`config.mk`:
```
export PLATFORM = asap7
export DESIGN_NAME = sm3_add_arbiter_flat
export DESIGN_NICKNAME = d
export VERILOG_FILES = /design/src/rtl/sm3_add_arbiter_if.sv /design/src/rtl/sm3_add_arbiter.sv /design/src/flat_wrapper.sv
export SDC_FILE = /design/constraint.sdc
export NUM_CORES = 1
export LEC_CHECK = 0
export BUFFER_PORTS_ARGS = -buffer_cell BUFx2_ASAP7_75t_R
export CAP_MARGIN = 10
export CORE_ASPECT_RATIO = 0.8
export CORE_UTILIZATION = 51
export CORNER = BC
export CTS_CLUSTER_DIAMETER = 40
export DETAILED_ROUTE_END_ITERATION = 6
export HOLD_SLACK_MARGIN = 2.0
export MAX_ROUTING_LAYER = M5
export PLACE_DENSITY_LB_ADDON = 0.05
export SETUP_SLACK_MARGIN = 30.0
export SYNTH_ARGS = -nofsm -noshare
export SYNTH_HDL_FRONTEND = slang
export SYNTH_SLANG_ARGS = --single-unit
```
`constraint.sdc`:
```
# times in ps, capacitances in fF
create_clock -name clk -period 345 [get_ports clk]
set_input_delay 34.5 -clock clk [delete_from_list [all_inputs] [get_ports clk]]
set_output_delay 34.5 -clock clk [all_outputs]
set_load 5 [all_outputs]
```
`src/rtl/sm3_add_arbiter_if.sv`:
```
// Request/response bundle for sm3_add_arbiter: two operand-bundle requesters and one result port.
// The master modport is the requester/consumer side; the slave modport is the arbiter itself.
interface sm3_add_arbiter_if #(
  parameter int NOPS = 4
);
  logic                 in0_valid;
  logic                 in0_ready;
  logic [32*NOPS-1:0]   in0_ops;
  logic                 in1_valid;
  logic                 in1_ready;
  logic [32*NOPS-1:0]   in1_ops;
  logic                 out_valid;
  logic                 out_ready;
  logic [31:0]          out_sum;
  logic                 out_ch;
  logic                 busy;

  modport master (
    output in0_valid, in0_ops, in1_valid, in1_ops, out_ready,
    input  in0_ready, in1_ready, out_valid, out_sum, out_ch, busy
  );

  modport slave (
    input  in0_valid, in0_ops, in1_valid, in1_ops, out_ready,
    output in0_ready, in1_ready, out_valid, out_sum, out_ch, busy
  );
endinterface

```
`src/rtl/sm3_add_arbiter.sv`:
```
// Two-requester serial multi-operand adder sharing one 32-bit adder (SM3 TT1/TT2 sums).
// Define SM3_ADD_ARB_RR_EN for round-robin tie-breaking; otherwise channel 0 has fixed priority.
module adder (
  input  logic [31:0] a,
  input  logic [31:0] b,
  output logic [31:0] c
);
  assign c = a + b;
endmodule

module sm3_add_arbiter #(
  parameter int NOPS = 4
) (
  input  logic               clk,
  input  logic               rst,
  sm3_add_arbiter_if.slave   bus
);
  localparam int IDXW = $clog2(NOPS);

  typedef enum logic [1:0] {
    ST_IDLE = 2'd0,
    ST_SUM  = 2'd1,
    ST_DONE = 2'd2
  } state_t;

  state_t                state_r;
  state_t                next_state_s;
  logic                  accept_s;
  logic                  grant_s;
  logic [32*NOPS-1:0]    sel_ops_s;
  logic [31:0]           sum_s;
  logic [31:0]           op_r [NOPS];
  logic [31:0]           acc_r;
  logic [IDXW-1:0]       idx_r;
  logic                  last_grant_r;
  logic                  out_ch_r;
  logic                  out_valid_r;
  logic                  busy_r;

  adder u_adder (
    .a (acc_r),
    .b (op_r[idx_r]),
    .c (sum_s)
  );

  assign sel_ops_s     = grant_s ? bus.in1_ops : bus.in0_ops;
  assign bus.in0_ready = accept_s & ~grant_s;
  assign bus.in1_ready = accept_s & grant_s;
  assign bus.out_valid = out_valid_r;
  assign bus.out_sum   = acc_r;
  assign bus.out_ch    = out_ch_r;
  assign bus.busy      = busy_r;

  // State register.
  always_ff @(posedge clk) begin
    if (rst) begin
      state_r <= ST_IDLE;
    end else begin
      state_r <= next_state_s;
    end
  end

  // Next-state, arbitration and accept decode.
  always_comb begin
    next_state_s = state_r;
    accept_s     = 1'b0;
    grant_s      = 1'b0;
    case (state_r)
      ST_IDLE: begin
        if (bus.in0_valid || bus.in1_valid) begin
          accept_s     = 1'b1;
          next_state_s = ST_SUM;
`ifdef SM3_ADD_ARB_RR_EN
          if (bus.in0_valid && bus.in1_valid) begin
            grant_s = ~last_grant_r;
          end else begin
            grant_s = ~bus.in0_valid;
          end
`else
          grant_s = ~bus.in0_valid;
`endif
        end else begin
          next_state_s = ST_IDLE;
        end
      end
      ST_SUM: begin
        if (idx_r == IDXW'(NOPS - 1)) begin
          next_state_s = ST_DONE;
        end else begin
          next_state_s = ST_SUM;
        end
      end
      ST_DONE: begin
        if (bus.out_ready) begin
          next_state_s = ST_IDLE;
        end else begin
          next_state_s = ST_DONE;
        end
      end
      default: begin
        next_state_s = ST_IDLE;
      end
    endcase
  end

  // Datapath: operand capture, serial accumulation and registered status outputs.
  always_ff @(posedge clk) begin
    if (rst) begin
      acc_r        <= 32'd0;
      idx_r        <= '0;
      last_grant_r <= 1'b1;
      out_ch_r     <= 1'b0;
      out_valid_r  <= 1'b0;
      busy_r       <= 1'b0;
      for (int k = 0; k < NOPS; k++) begin
        op_r[k] <= 32'd0;
      end
    end else begin
      busy_r      <= (next_state_s != ST_IDLE);
      out_valid_r <= (next_state_s == ST_DONE);
      case (state_r)
        ST_IDLE: begin
          if (accept_s) begin
            for (int k = 0; k < NOPS; k++) begin
              op_r[k] <= sel_ops_s[32*k +: 32];
            end
            acc_r        <= sel_ops_s[31:0];
            idx_r        <= IDXW'(1);
            out_ch_r     <= grant_s;
            last_grant_r <= grant_s;
          end else begin
            acc_r        <= acc_r;
            idx_r        <= idx_r;
            out_ch_r     <= out_ch_r;
            last_grant_r <= last_grant_r;
          end
        end
        ST_SUM: begin
          // Wraps mod 2^32: carry-out of the shared adder is deliberately dropped.
          acc_r        <= sum_s;
          idx_r        <= idx_r + IDXW'(1);
          last_grant_r <= last_grant_r;
        end
        ST_DONE: begin
          acc_r        <= acc_r;
          idx_r        <= idx_r;
          last_grant_r <= last_grant_r;
        end
        default: begin
          acc_r        <= 32'd0;
          idx_r        <= '0;
          last_grant_r <= last_grant_r;
        end
      endcase
    end
  end
endmodule

```
`src/flat_wrapper.sv`:
```
// flat-port wrapper written by rule: the top's interface ports become plain ports
module sm3_add_arbiter_flat 
#(
  parameter int NOPS = 4
)
  (clk, rst, bus_in0_valid, bus_in0_ops, bus_in1_valid, bus_in1_ops, bus_out_ready, bus_in0_ready, bus_in1_ready, bus_out_valid, bus_out_sum, bus_out_ch, bus_busy);
  sm3_add_arbiter_if #(.NOPS(NOPS)) bus_i ();
  input  logic clk;
  input  logic rst;
  input wire logic [$bits(bus_i.in0_valid)-1:0] bus_in0_valid;
  input wire logic [$bits(bus_i.in0_ops)-1:0] bus_in0_ops;
  input wire logic [$bits(bus_i.in1_valid)-1:0] bus_in1_valid;
  input wire logic [$bits(bus_i.in1_ops)-1:0] bus_in1_ops;
  input wire logic [$bits(bus_i.out_ready)-1:0] bus_out_ready;
  output wire logic [$bits(bus_i.in0_ready)-1:0] bus_in0_ready;
  output wire logic [$bits(bus_i.in1_ready)-1:0] bus_in1_ready;
  output wire logic [$bits(bus_i.out_valid)-1:0] bus_out_valid;
  output wire logic [$bits(bus_i.out_sum)-1:0] bus_out_sum;
  output wire logic [$bits(bus_i.out_ch)-1:0] bus_out_ch;
  output wire logic [$bits(bus_i.busy)-1:0] bus_busy;
  assign bus_i.in0_valid = bus_in0_valid;
  assign bus_i.in0_ops = bus_in0_ops;
  assign bus_i.in1_valid = bus_in1_valid;
  assign bus_i.in1_ops = bus_in1_ops;
  assign bus_i.out_ready = bus_out_ready;
  assign bus_in0_ready = bus_i.in0_ready;
  assign bus_in1_ready = bus_i.in1_ready;
  assign bus_out_valid = bus_i.out_valid;
  assign bus_out_sum = bus_i.out_sum;
  assign bus_out_ch = bus_i.out_ch;
  assign bus_busy = bus_i.busy;
  sm3_add_arbiter #(.NOPS(NOPS)) u_core (.clk(clk), .rst(rst), .bus(bus_i));
endmodule
```
==> results of run 1 <==
[cells in the final DEF (no fill, tap or decap), types with 22 or more instances in the layout]
master / count
NAND2x1: 62
OA21x2: 58
OA211x2: 74
AO21x1: 62
AND2x2: 167
AOI21x1: 142
OR3x1: 24
OAI22x1: 130
OR2x2: 22
DFFHQNx1: 167
BUFx2: 704
INVx1: 93
BUFx3: 91
XNOR2x2: 30
[cell families (layout without fill, tap and decap cells)]
family                   count (synthesis)  after routing  share of synthesized area
AO/OA/AOI/OAI                          550            550                      0.402
XOR/XNOR                                47             47                     0.0446
adder cells (fa/ha/maj)                 21             21                     0.0166
buffers and inverters                  193            939                     0.0718
flip-flops                             168            168                      0.287
AND/OR/NAND/NOR                        335            335                      0.177
[power groups by stage]
stage          clock (mW)  combinational, mW  sequential (mW)
6_report            0.685               1.76            0.999
5_1_grt             0.709               1.81             1.00
4_1_cts             0.685               1.72            0.997
3_5_place_dp            0               1.61             1.02
3_3_place_gp            0               1.60             1.02
2_1_floorplan           0               1.24             1.00
[metal layers]
metal  global-route usage  vias to the layer above
M1                      -                     6156
M2                  0.371                     8548
M3                  0.264                     1097
M4                 0.0489                      205
M5                 0.0358                        0
M6                      -                        0
M7                      -                        -
[state kept, by name, summed over array words and instances, names as in the netlist, named ones only]
register / flops
u_core.state_r: 1
u_core.bus.out_sum: 32
u_core.idx_r: 2
u_core.bus.out_valid: 1
u_core.bus.busy: 1
u_core.bus.out_ch: 1
u_core.op_r: 128
[through the flow]
stage          TNS [ps]  std cells  hold WS (ps)
6_report           -101       2180          4.84
5_1_grt            -256       2180          2.05
4_1_cts           -76.3       2127         -15.2
3_5_place_dp       -120       1737          34.6
3_3_place_gp      -98.5       1737          34.3
2_1_floorplan      -271       1314          33.6
[cell type report]
| class | count | share of cell area |
|---|---|---|
| timing repair buffer | 811 | 0.264 |
| multi-input combinational | 953 | 0.466 |
| sequential | 168 | 0.208 |
| inverter | 96 | 0.0182 |
| tap | 120 | 0.0149 |
| clock inverter | 14 | 0.0135 |
| clock buffer | 18 | 0.0146 |
[worst max-delay path, delay by kind of cell (launching register included)]
| family | cells | cell delay (ps) |
|---|---|---|
| AOI/OAI and AO/OA | 9 | 193 |
| xor gates and xnor gates | 1 | 24 |
| adders and majority gates | 1 | 21 |
| buffers and inverters | 1 | 12 |
| DFF | 1 | 53 |
| and+or+nand+nor | 3 | 45 |
[cell usage after synthesis, types with 23 or more instances]
| library cell | number |
|---|---|
| OAI22x1 | 130 |
| AND2x2 | 167 |
| DFFHQNx1 | 168 |
| OA211x2 | 74 |
| OR2x2 | 23 |
| INVx1 | 94 |
| NAND2x1 | 64 |
| AO21x1 | 63 |
| BUFx2 | 81 |
| OR3x1 | 24 |
| XNOR2x2 | 30 |
| AOI21x1 | 142 |
| OA21x2 | 58 |
[path summary, 6_finish.rpt]
check             cells past startpoint                             endpoint
setup / recovery                     15  u_core.bus.out_sum[16]$_SDFFE_PP0P_
setup reg to reg                     15  u_core.bus.out_sum[16]$_SDFFE_PP0P_
hold reg to reg                       1     u_core.op_r[3][30]$_SDFFCE_PN0P_
hold / removal                        5     u_core.op_r[1][27]$_SDFFCE_PN0P_
[what timing repair did]
action                     4_1_cts  5_1_grt
setup buffers                    1        4
resized for setup                5        1
gates cloned                     0        0
hold buffers                   357       49
hold endpoints to repair       135       22
pin swaps                        2       13
setup endpoints to repair       24       26
==> impl_table.tex, run 1 <==
\begin{tabular}{lr}
\hline
Metric & Value \\
\hline
\multicolumn{2}{l}{\textbf{Status}} \\
\quad Result of the run & complete, but fails checks \\
\quad Violated checks & setup timing \\
\multicolumn{2}{l}{\textbf{GRT}} \\
\quad Global-route total usage across every layer & 0.191 \\
\quad Global-route wire length before repair & around 7.7 mm \\
\quad Overflow after GRT & 0 \\
\quad Largest net degree at the start of global routing & 73 \\
\quad Via count of the first global-routing pass & roughly 14k \\
\multicolumn{2}{l}{\textbf{STA}} \\
\quad Setup violators final & 15 \\
\quad Least setup slack across all paths after layout & -13.2 ps \\
\quad Period Utilization, post-route & 1.04 \\
\quad Slew @ Worst Pin & 192 ps \\
\quad Setup clock skew after layout & 5.65 ps \\
\quad Max-slew headroom at the worst pin & 0.400 \\
\quad Max-slew violations & 0 \\
\quad Maximum clock frequency & approximately 2800 MHz \\
\quad Number of hold-slack violations in the final timing report & 0 \\
\quad Setup repair after global routing missed its margin & true \\
\quad Tmin final & between 300 and 400 ps \\
\multicolumn{2}{l}{\textbf{Clocking}} \\
\quad Reg clk slew, reported paths & $\sim$16 ps \\
\quad Number of buffers inserted during clock tree synthesis & 17 \\
\quad CTS tree & built \\
\quad CTS HTree Levels & 4 \\
\quad Root Driver & BUFx4 \\
\quad Clock latency reported for the late side of the worst-skew pair & roughly 66 ps \\
\quad CTS sink count & roughly 170 \\
\quad Maximum clock insertion buffer count & 2 \\
\multicolumn{2}{l}{\textbf{Logic synthesis}} \\
\quad Ys flop type & DFFHQNx1 \\
\quad Top cell type by total area after synthesis & DFFHQNx1 \\
\quad Synth warn & 1 \\
\quad Synth Register Bits & $\sim$170 \\
\quad Post-synthesis sequential area ratio & 0.287 \\
\quad Avg Cell Area, Syn & around 0.13 um2 \\
\quad Synthesized Nets & about 1.6k \\
\quad Share of the synthesized area in the top cell type & 0.287 \\
\quad Distinct cell type count of the synthesized netlist & 44 \\
\quad Cell area after synthesis & roughly 170 um2 \\
\quad Most area-consuming cells after synthesis & DFFHQNx1, OAI22x1, AOI21x1, AND2x2, OA211x2 \\
\quad Post-Synthesis Cells & $\sim$1.3k \\
\quad FFs w/ async S/R, synth & 0 \\
\multicolumn{2}{l}{\textbf{Placement}} \\
\quad Routability-driven placement congestion ratio & 0.674 \\
\quad Post-detailed-placement half-perimeter wirelength & about 3.7 mm \\
\quad Count of input and output buffers & around 300 \\
\quad Pre-CTS setup slack & -15.8 ps \\
\quad Area post-placement & a little under 200 um2 \\
\multicolumn{2}{l}{\textbf{Flow run}} \\
\quad Number of max-cap violations & 0 \\
\multicolumn{2}{l}{\textbf{Layout}} \\
\quad Relative area change from synthesis to final layout & 37.9\% \\
\quad Number of inserted filler cells in the final layout & between 1.5k and 2k \\
\quad Multi-input combinational cell area & $\sim$110 um2 \\
\quad Share of final-layout standard cells stronger than drive strength 1 & 0.613 \\
\quad Register area & roughly 50 um2 \\
\quad Number of nets in the layout & 2309 \\
\quad Util after Layout & 0.711 \\
\quad Area of all placed cells without fillers & $\sim$240 um2 \\
\quad Final antenna diode count & 0 \\
\multicolumn{2}{l}{\textbf{Worst setup path}} \\
\quad Start-to-end type of the worst setup path & register to register \\
\quad Endpoint kind of the worst setup timing path & register \\
\quad Critical path's most frequent cell & OA211x2 \\
\quad Worst reg-to-reg setup slack & -13 ps \\
\quad Worst stage delay on the critical path & 53 ps \\
\quad Required time reported for the critical path endpoint & 402 ps \\
\quad Maximum fanout along the worst path & 8 \\
\quad Cell at the slowest stage of the critical path & DFFHQNx2 \\
\quad Crit path launch type & register \\
\quad Critical Path AT & roughly 410 ps \\
\quad Cells along the critical path & NAND2x1, OA211x2, AO21x2, FAx1, INVx1, AND2x2, AO32x1, OA33x2, AND5x2, OA211x2, AO21x1, AO21x1, XOR2x2, AO221x1, OA211x2 \\
\multicolumn{2}{l}{\textbf{Floorplan}} \\
\quad Area of the die & roughly 410 um2 \\
\quad Initial Utilization & 0.516 \\
\quad Core Footprint & 331 um2 \\
\quad Cell Rows & 60 \\
\quad Top-Level Pins & between 200 and 300 \\
\quad Overall die width & around 22 um \\
\quad Die height & 18.4 um \\
\multicolumn{2}{l}{\textbf{Route}} \\
\quad DRT iter0 DRCs & $\sim$330 \\
\quad Total via count after detailed routing & between 15k and 20k \\
\quad Highest metal layer with signal wires & M5 \\
\quad M3 layer wire length in the routed design & $\sim$2.3 mm \\
\quad Wire length on M2 & between 2 and 2.5 mm \\
\quad Drt first pass iters & 5 \\
\quad M4 Routed Length & between 500 and 600 um \\
\quad Wirelength per Cell & $\sim$2.4 um \\
\quad Final wirelength & 5.13 mm \\
\quad Number of nets with antenna violations after detailed routing & 0 \\
\quad Average via count per standard cell & about 7.3 \\
\quad DRC & 0 \\
\multicolumn{2}{l}{\textbf{Power}} \\
\quad Seq pwr share & 0.290 \\
\quad Switching power & around 1.3 mW \\
\quad Proportion of power drawn by the clock network & 0.199 \\
\quad Portion of total power attributed to combinational logic & 0.511 \\
\quad Pint & roughly 2.1 mW \\
\quad PD cells & approximately 15000 nW/um2 \\
\quad Switching Share & 0.385 \\
\quad Design Power & approximately 3.4 mW \\
\quad Worst IR drop on VDD & $\sim$5.7 mV \\
\quad Static power due to leakage & between 150 and 200 nW \\
\multicolumn{2}{l}{\textbf{Hold path}} \\
\quad Origin of the worst min-delay path & bus\_in0\_ops[59] \\
\quad Min-delay worst type & input pin to register \\
\hline
\end{tabular}
Power figures use the tool's default switching activity.
==> run 2: changes to the inputs <==
- REMOVE_ABC_BUFFERS: default -> 1
==> impl_table.tex, run 2 (synthesis gave the netlist of run 1 again) <==
\begin{tabular}{lr}
\hline
Metric & Value \\
\hline
\multicolumn{2}{l}{\textbf{Layout}} \\
\quad Multi-input combinational cell area & 110 um2 (about the same) \\
\quad Register ranked first by flip-flop count & u\_core.op\_r (unchanged) \\
\quad Number of nets in the layout & 2338 (was 2309) \\
\quad Flip-flop count of the largest register after layout & 128 (unchanged) \\
\quad Leading cell types in the layout, fill and taps excluded & BUFx2, DFFHQNx1, AND2x2 (was BUFx2, AND2x2, DFFHQNx1) \\
\quad Register area & 49.0 um2 (about the same) \\
\quad Number of inserted filler cells in the final layout & 1705 (was 1660) \\
\quad Final antenna diode count & 0 (unchanged) \\
\quad Most common cell after layout, fill and taps aside & BUFx2 (unchanged) \\
\quad Relative area change from synthesis to final layout & 40.0\% (was 37.9\%) \\
\quad Share of final-layout standard cells stronger than drive strength 1 & 0.619 (was 0.613) \\
\multicolumn{2}{l}{\textbf{Power}} \\
\quad Proportion of power drawn by the clock network & 0.209 (was 0.199) \\
\quad Switching power & 1.30 mW (was 1.33 mW) \\
\quad Design Power & 3.53 mW (was 3.44 mW) \\
\quad PD cells & 14800 nW/um2 (was 14600 nW/um2) \\
\quad Static power due to leakage & 155 nW (was 150 nW) \\
\quad Seq pwr share & 0.282 (was 0.290) \\
\quad Worst IR drop on VDD & 6.26 mV (was 5.71 mV) \\
\quad Switching Share & 0.368 (was 0.385) \\
\quad Pint & 2.23 mW (was 2.11 mW) \\
\quad Portion of total power attributed to combinational logic & 0.509 (was 0.511) \\
\multicolumn{2}{l}{\textbf{Clocking}} \\
\quad Reg clk slew, reported paths & 15 ps (was 16 ps) \\
\quad Number of buffers inserted during clock tree synthesis & 17 (unchanged) \\
\quad Clock latency reported for the late side of the worst-skew pair & 66 ps (about the same) \\
\quad CTS sink count & 168 (unchanged) \\
\quad CTS HTree Levels & 4 (unchanged) \\
\quad Maximum clock insertion buffer count & 2 (unchanged) \\
\quad CTS tree & built (unchanged) \\
\quad Root Driver & BUFx4 (unchanged) \\
\multicolumn{2}{l}{\textbf{Floorplan}} \\
\quad Top-Level Pins & 298 (unchanged) \\
\quad Area of the die & 412 um2 (unchanged) \\
\quad Die height & 18.4 um (unchanged) \\
\quad Overall die width & 22.4 um (unchanged) \\
\quad Core Footprint & 331 um2 (unchanged) \\
\quad Initial Utilization & 0.516 (unchanged) \\
\quad Cell Rows & 60 (unchanged) \\
\multicolumn{2}{l}{\textbf{Worst setup path}} \\
\quad Endpoint kind of the worst setup timing path & register (unchanged) \\
\quad Start-to-end type of the worst setup path & register to register (unchanged) \\
\quad Critical Path AT & 425 ps (was 415 ps) \\
\quad Crit path launch type & register (unchanged) \\
\quad Cell depth of the worst flop-to-flop path & 16 (was 15) \\
\quad Required time reported for the critical path endpoint & 400 ps (was 402 ps) \\
\quad Maximum fanout along the worst path & 8 (unchanged) \\
\multicolumn{2}{l}{\textbf{STA}} \\
\quad Setup clock skew after layout & 5.86 ps (was 5.65 ps) \\
\quad Slew @ Worst Pin & 328 ps (was 192 ps) \\
\quad Hold slack & 4.17 ps (was 4.84 ps) \\
\quad Max-slew violations & 11 (was 0) \\
\quad Setup repair after global routing missed its margin & true (unchanged) \\
\quad Setup violators final & 22 (was 15) \\
\quad Period Utilization, post-route & 1.07 (was 1.04) \\
\quad Least setup slack across all paths after layout & -24.7 ps (was -13.2 ps) \\
\quad Max-slew headroom at the worst pin & -0.0257 (was 0.400) \\
\quad Number of hold-slack violations in the final timing report & 0 (unchanged) \\
\quad Maximum clock frequency & 2700 MHz (was 2790 MHz) \\
\quad Tmin final & 370 ps (was 358 ps) \\
\multicolumn{2}{l}{\textbf{GRT}} \\
\quad Overflow after GRT & 0 (unchanged) \\
\quad Global-route total usage across every layer & 0.175 (was 0.191) \\
\quad Via count of the first global-routing pass & 14.7k (was 14.3k) \\
\quad Largest net degree at the start of global routing & 97 (was 73) \\
\quad Global-route wire length before repair & 7.24 mm (was 7.68 mm) \\
\multicolumn{2}{l}{\textbf{Flow run}} \\
\quad Number of max-cap violations & 0 (unchanged) \\
\multicolumn{2}{l}{\textbf{Route}} \\
\quad Average via count per standard cell & 7.11 (was 7.34) \\
\quad Total via count after detailed routing & 15.7k (was 16.0k) \\
\quad Wirelength per Cell & 2.11 um (was 2.35 um) \\
\quad Final wirelength & 4.65 mm (was 5.13 mm) \\
\quad DRC & 0 (unchanged) \\
\quad Number of nets with antenna violations after detailed routing & 0 (unchanged) \\
\quad DRT iter0 DRCs & 267 (was 332) \\
\quad Drt first pass iters & 4 (was 5) \\
\multicolumn{2}{l}{\textbf{Placement}} \\
\quad Count of input and output buffers & 297 (unchanged) \\
\quad Post-detailed-placement half-perimeter wirelength & 3.22 mm (was 3.72 mm) \\
\quad Routability-driven placement congestion ratio & 0.637 (was 0.674) \\
\multicolumn{2}{l}{\textbf{Status}} \\
\quad Violated checks & slew limit, setup timing (was setup timing) \\
\quad Result of the run & complete, but fails checks (unchanged) \\
\multicolumn{2}{l}{\textbf{Hold path}} \\
\quad Min-Delay Path Depth & 5 (unchanged) \\
\quad Min-delay worst type & input pin to register (unchanged) \\
\hline
\end{tabular}
## run 2: changes by cell type in the layout (fill, tap and decap cells not counted), moves of 2 or more
cell / before / now
INVx5: 5 / 1
BUFx12f: 2 / 7
INVx6: 0 / 2
BUFx2: 704 / 697
CKINVDCx5p33: 1 / 3
INVx3: 2 / 5
OR3x1: 24 / 22
CKINVDCx6p67: 3 / 1
BUFx3: 91 / 122
OR3x2: 0 / 2
## run 2: timing repair
item	CTS	global route
gates resized for setup	18	15
pin swaps	28	31
hold endpoints to repair	130	18
setup endpoints to repair	26	27
setup buffers	11	4
gates cloned	2	1
hold buffers	364	36
## run 2: routing by layer
metal,GRT usage,up-vias,routed length [um]
M3,0.269,831,2250
M4,0.0366,202,433
M2,0.310,8453,1780
M5,0.0371,0,184
M7,-,-,0
M6,-,0,0
M1,-,6215,-
## run 2: power by group through the flow
stage               Clock, mW  Sequential, mW  Combinational [mW]
finish                  0.738           0.994                1.80
global placement            0            1.02                1.59
floorplan                   0            1.04                1.26
global route            0.763            1.00                1.86
CTS                     0.741           0.994                1.75
detailed placement          0            1.02                1.59
## run 2: final cells by class
class | instances | area share
Multi-Input combinational cell | 953 | 0.460
Sequential cell | 168 | 0.205
Clock buffer | 20 | 0.0183
Clock inverter | 12 | 0.0101
Inverter | 96 | 0.0180
Tap cell | 120 | 0.0147
Timing Repair Buffer | 840 | 0.274
## run 2: path summary, 6_finish.rpt
kind                                    start                                   to  slack, ps
min                           bus_in0_ops[69]      u_core.op_r[2][5]$_SDFFCE_PN0P_          4
max reg2reg                          register  u_core.bus.out_sum[30]$_SDFFE_PP0P_        -25
min reg2reg  u_core.op_r[0][13]$_SDFFCE_PN0P_     u_core.op_r[0][13]$_SDFFCE_PN0P_         35
max                                  register  u_core.bus.out_sum[30]$_SDFFE_PP0P_        -25
## run 2: critical path: stages (launching register included)
cell	delay (ps)
DFFHQNx3	58
BUFx6f	17
BUFx12f	13
BUFx12f	15
BUFx12f	14
NAND2x1	6
OA211x2	27
AO21x2	23
XNOR2x1	23
BUFx6f	17
AO31x2	14
AO21x1	17
AO21x2	22
AO221x1	23
XOR2x2	25
AO221x1	16
OA211x2	19
## run 2: stage by stage
stage / cells / setup WS (ps) / TNS [ps] / util / instance area (um2)
3_5_place_dp: 1759 / -21.5 / -177 / 0.603 / 199
6_report: 2209 / -24.7 / -338 / 0.722 / 239
3_3_place_gp: 1759 / -19.3 / -140 / 0.603 / 199
4_1_cts: 2168 / -22.5 / -214 / 0.710 / 235
2_1_floorplan: 1217 / -321 / -33390 / - / 163
5_1_grt: 2209 / -31.6 / -504 / 0.722 / 239
==> run 3: changes to the inputs <==
- SYNTH_HIERARCHICAL: default -> 1
- SYNTH_MINIMUM_KEEP_SIZE: default -> 0
==> impl_table.tex, run 3 <==
\begin{tabular}{lr}
\hline
Metric & Value \\
\hline
\multicolumn{2}{l}{\textbf{STA}} \\
\quad Setup violators final & 17 (was 22) \\
\quad Tmin final & 354 ps (was 370 ps) \\
\quad Period Utilization, post-route & 1.03 (was 1.07) \\
\quad Max-slew violations & 0 (was 11) \\
\quad Max-slew headroom at the worst pin & 0.393 (was -0.0257) \\
\quad Hold slack & 5.89 ps (was 4.17 ps) \\
\quad Setup repair after global routing missed its margin & true (unchanged) \\
\quad Least setup slack across all paths after layout & -9.47 ps (was -24.7 ps) \\
\quad Setup clock skew after layout & 4.06 ps (was 5.86 ps) \\
\quad Number of hold-slack violations in the final timing report & 0 (unchanged) \\
\quad Slew @ Worst Pin & 194 ps (was 328 ps) \\
\quad Maximum clock frequency & 2820 MHz (was 2700 MHz) \\
\multicolumn{2}{l}{\textbf{Placement}} \\
\quad Routability-driven placement congestion ratio & 0.618 (was 0.637) \\
\quad Placed cells & 1905 (was 1759) \\
\quad Count of input and output buffers & 297 (unchanged) \\
\quad Post-detailed-placement half-perimeter wirelength & 3.31 mm (was 3.22 mm) \\
\multicolumn{2}{l}{\textbf{Route}} \\
\quad Wire length on M2 & 2.03 mm (was 1.78 mm) \\
\quad Final wirelength & 4.75 mm (was 4.65 mm) \\
\quad Average via count per standard cell & 7.58 (was 7.11) \\
\quad Drt first pass iters & 4 (unchanged) \\
\quad Number of nets with antenna violations after detailed routing & 0 (unchanged) \\
\quad Highest metal layer with signal wires & M5 (unchanged) \\
\quad M4 Routed Length & 401 um (was 433 um) \\
\quad M3 layer wire length in the routed design & 2.13 mm (was 2.25 mm) \\
\quad DRT iter0 DRCs & 373 (was 267) \\
\quad Total via count after detailed routing & 16.0k (was 15.7k) \\
\quad Wirelength per Cell & 2.25 um (was 2.11 um) \\
\quad DRC & 0 (unchanged) \\
\multicolumn{2}{l}{\textbf{Logic synthesis}} \\
\quad Adder and majority gate portion of the synthesized area & 0.0239 (was 0.0166) \\
\quad Most common cell in the synthesized netlist & AO21x1 (was DFFHQNx1) \\
\quad FFs w/ async S/R, synth & 0 (unchanged) \\
\quad Cell area after synthesis & 179 um2 (was 171 um2) \\
\quad Avg Cell Area, Syn & 0.118 um2 (was 0.130 um2) \\
\quad Synth warn & 34 (was 1) \\
\quad Main combinational cell family by area after synthesis & compound AO/OA/AOI/OAI gates (unchanged) \\
\quad Leading post-synthesis cells by instance count & AO21x1, INVx1, DFFHQNx1 (was DFFHQNx1, AND2x2, AOI21x1) \\
\quad Post-Synthesis Cells & 1513 (was 1314) \\
\quad Simple-gate portion of the synthesized area & 0.190 (was 0.177) \\
\quad Post-synthesis sequential area ratio & 0.274 (was 0.287) \\
\quad Most area-consuming cells after synthesis & DFFHQNx1, AO21x1, AO22x2, AND4x1, OA211x2 (was DFFHQNx1, OAI22x1, AOI21x1, AND2x2, OA211x2) \\
\quad Synth Register Bits & 168 (unchanged) \\
\quad Xor/xnor cell area share of the yosys netlist & 0.0550 (was 0.0446) \\
\quad Top cell type by total area after synthesis & DFFHQNx1 (unchanged) \\
\quad Compound-Gate Fraction of Synth Area & 0.351 (was 0.402) \\
\quad Distinct cell type count of the synthesized netlist & 41 (was 44) \\
\quad Share of the synthesized area in the top cell type & 0.274 (was 0.287) \\
\quad Ys flop type & DFFHQNx1 (unchanged) \\
\multicolumn{2}{l}{\textbf{Layout}} \\
\quad Number of inserted filler cells in the final layout & 1926 (was 1705) \\
\quad Util after Layout & 0.658 (was 0.722) \\
\quad Number of standard cells in the final layout excluding fillers & 2109 (was 2209) \\
\quad Share of final-layout standard cells stronger than drive strength 1 & 0.535 (was 0.619) \\
\quad Leading cell types in the layout, fill and taps excluded & BUFx2, AO21x1, INVx1 (was BUFx2, DFFHQNx1, AND2x2) \\
\quad Register ranked first by flip-flop count & u\_core/op\_r (was u\_core.op\_r) \\
\quad Multi-input combinational cell area & 112 um2 (was 110 um2) \\
\quad Register area & 49.0 um2 (unchanged) \\
\quad Most common cell after layout, fill and taps aside & BUFx2 (unchanged) \\
\quad Final antenna diode count & 0 (unchanged) \\
\quad Relative area change from synthesis to final layout & 26.6\% (was 40.0\%) \\
\quad Number of nets in the layout & 2236 (was 2338) \\
\quad Flip-flop count of the largest register after layout & 128 (unchanged) \\
\multicolumn{2}{l}{\textbf{Worst setup path}} \\
\quad Worst stage delay on the critical path & 56 ps (was 58 ps) \\
\quad Critical Path AT & 415 ps (was 425 ps) \\
\quad Critical path's most frequent cell & AO21x1 (was BUFx12f) \\
\quad Worst path depth & 16 (unchanged) \\
\quad Cell depth of the worst flop-to-flop path & 16 (unchanged) \\
\quad Cells along the critical path & BUFx6f, BUFx6f, NOR2x2, AO21x1, AO21x1, AND2x2, FAx1, INVx1, MAJx2, MAJx2, AO21x2, AOI21x1, OA211x2, XNOR2x2, AO21x1, OA211x2 (was BUFx6f, BUFx12f, BUFx12f, BUFx12f, NAND2x1, OA211x2, AO21x2, XNOR2x1, BUFx6f, AO31x2, AO21x1, AO21x2, AO221x1, XOR2x2, AO221x1, OA211x2) \\
\quad Category of cells accounting for the largest share of critical-path delay & compound AO/OA/AOI/OAI gates (unchanged) \\
\quad Crit path launch type & register (unchanged) \\
\quad Maximum fanout along the worst path & 6 (was 8) \\
\quad Number of buffer and inverter stages on the critical path & 3 (was 5) \\
\quad Endpoint kind of the worst setup timing path & register (unchanged) \\
\quad Cell at the slowest stage of the critical path & DFFHQNx3 (unchanged) \\
\quad Required time reported for the critical path endpoint & 406 ps (was 400 ps) \\
\quad Worst reg-to-reg setup slack & -9 ps (was -25 ps) \\
\quad Start-to-end type of the worst setup path & register to register (unchanged) \\
\multicolumn{2}{l}{\textbf{GRT}} \\
\quad Via count of the first global-routing pass & 14.6k (was 14.7k) \\
\quad Global-route wire length before repair & 7.26 mm (was 7.24 mm) \\
\quad Largest net degree at the start of global routing & 91 (was 97) \\
\quad Overflow after GRT & 0 (unchanged) \\
\quad Global-route total usage across every layer & 0.169 (was 0.175) \\
\multicolumn{2}{l}{\textbf{Status}} \\
\quad Result of the run & complete, but fails checks (unchanged) \\
\quad Violated checks & setup timing (was slew limit, setup timing) \\
\multicolumn{2}{l}{\textbf{Power}} \\
\quad Worst IR drop on VDD & 5.15 mV (was 6.26 mV) \\
\quad Static power due to leakage & 153 nW (was 155 nW) \\
\quad PD cells & 14600 nW/um2 (was 14800 nW/um2) \\
\quad Design Power & 3.30 mW (was 3.53 mW) \\
\multicolumn{2}{l}{\textbf{Clocking}} \\
\quad CTS HTree Levels & 4 (unchanged) \\
\quad Number of buffers inserted during clock tree synthesis & 17 (unchanged) \\
\quad CTS sink count & 168 (unchanged) \\
\quad Reg clk slew, reported paths & 14 ps (was 15 ps) \\
\quad Maximum clock insertion buffer count & 2 (unchanged) \\
\quad Clock latency reported for the late side of the worst-skew pair & 64 ps (was 66 ps) \\
\quad CTS tree & built (unchanged) \\
\quad Root Driver & BUFx4 (unchanged) \\
\multicolumn{2}{l}{\textbf{Floorplan}} \\
\quad Core Footprint & 343 um2 (was 331 um2) \\
\quad Top-Level Pins & 298 (unchanged) \\
\quad Overall die width & 22.9 um (was 22.4 um) \\
\quad Cell Rows & 61 (was 60) \\
\quad Area of the die & 429 um2 (was 412 um2) \\
\quad Initial Utilization & 0.520 (was 0.516) \\
\quad Die height & 18.7 um (was 18.4 um) \\
\multicolumn{2}{l}{\textbf{Hold path}} \\
\quad Min-delay worst type & input pin to register (unchanged) \\
\quad Min-Delay Path Depth & 4 (was 5) \\
\multicolumn{2}{l}{\textbf{Flow run}} \\
\quad Number of max-cap violations & 0 (unchanged) \\
\hline
\end{tabular}
==> run 3: changes by cell type after synthesis, moves of 20 or more <==
cell,delta
OA21x2,+20
NAND2x1,-26
XOR2x2,+33
AO21x1,+199
INVx1,+83
AND2x2,-105
OAI22x1,-130
AOI21x1,-134
AND3x1,+34
BUFx2,+27
AO22x2,+111
AND4x1,+120
==> run 3: area by class of cell <==
type,count,share of cell area
inverters,178,0.0346
clock inverters,5,0.00426
clock buffers,27,0.0287
multi-input cells,1027,0.494
repair buffers,582,0.206
well taps,122,0.0157
flip-flops and latches,168,0.217
==> run 3: path summary, 6_finish.rpt <==
| path | start | to |
|---|---|---|
| hold / removal | bus_in1_ops[102] | u_core/op_r[3][6]$_SDFFCE_PN0P_ |
| setup reg to reg | register | u_core/bus.out_sum[28]$_SDFFE_PP0P_ |
| setup / recovery | register | u_core/bus.out_sum[28]$_SDFFE_PP0P_ |
| hold reg to reg | u_core/op_r[3][15]$_SDFFCE_PN0P_ | u_core/op_r[3][15]$_SDFFCE_PN0P_ |
==> run 3: metrics by stage <==
stage	worst slack (ps)	setup TNS [ps]	area [um2]
floorplan	-292	-15363	168
global placement	-10.0	-90.8	204
detailed placement	-13.6	-126	204
CTS	-4.08	-31.8	224
global route	-17.1	-238	226
finish	-9.47	-100	226
==> run 3: where the power goes <==
group          switching (mW)  internal [mW]  total, mW
Clock                   0.316          0.550      0.866
Combinational           0.693          0.803       1.50
Sequential             0.0479          0.892      0.940
==> run 3: cells by family (layout without fill, tap and decap cells) <==
group           Yosys count  in the layout
compound gates          572            572
simple gates            362            362
buf+inv                 318            792
flops                   168            168
xor+xnor                 61             61
fa+ha+maj                32             32
==> run 3: tightest hold or removal path: cells and delay by family <==
family          cells  cell delay, ps
simple gates        1              11
buf+inv             1              11
compound gates      2              26
==> run 3: layer usage <==
layer  global-route usage  up-vias
M2                  0.327     8499
M4                 0.0294      191
M5                 0.0333        0
M3                  0.243      954
M1                      -     6338
M6                      -        0
M7                      -        -
==> run 3: repair_timing <==
action / CTS / global route
setup buffers: 7 / 6
resized for setup: 26 / 15
hold buffers: 142 / 13
setup endpoints to repair: 23 / 25
hold endpoints to repair: 130 / 11
cloned: 4 / 0
pin swaps: 30 / 23
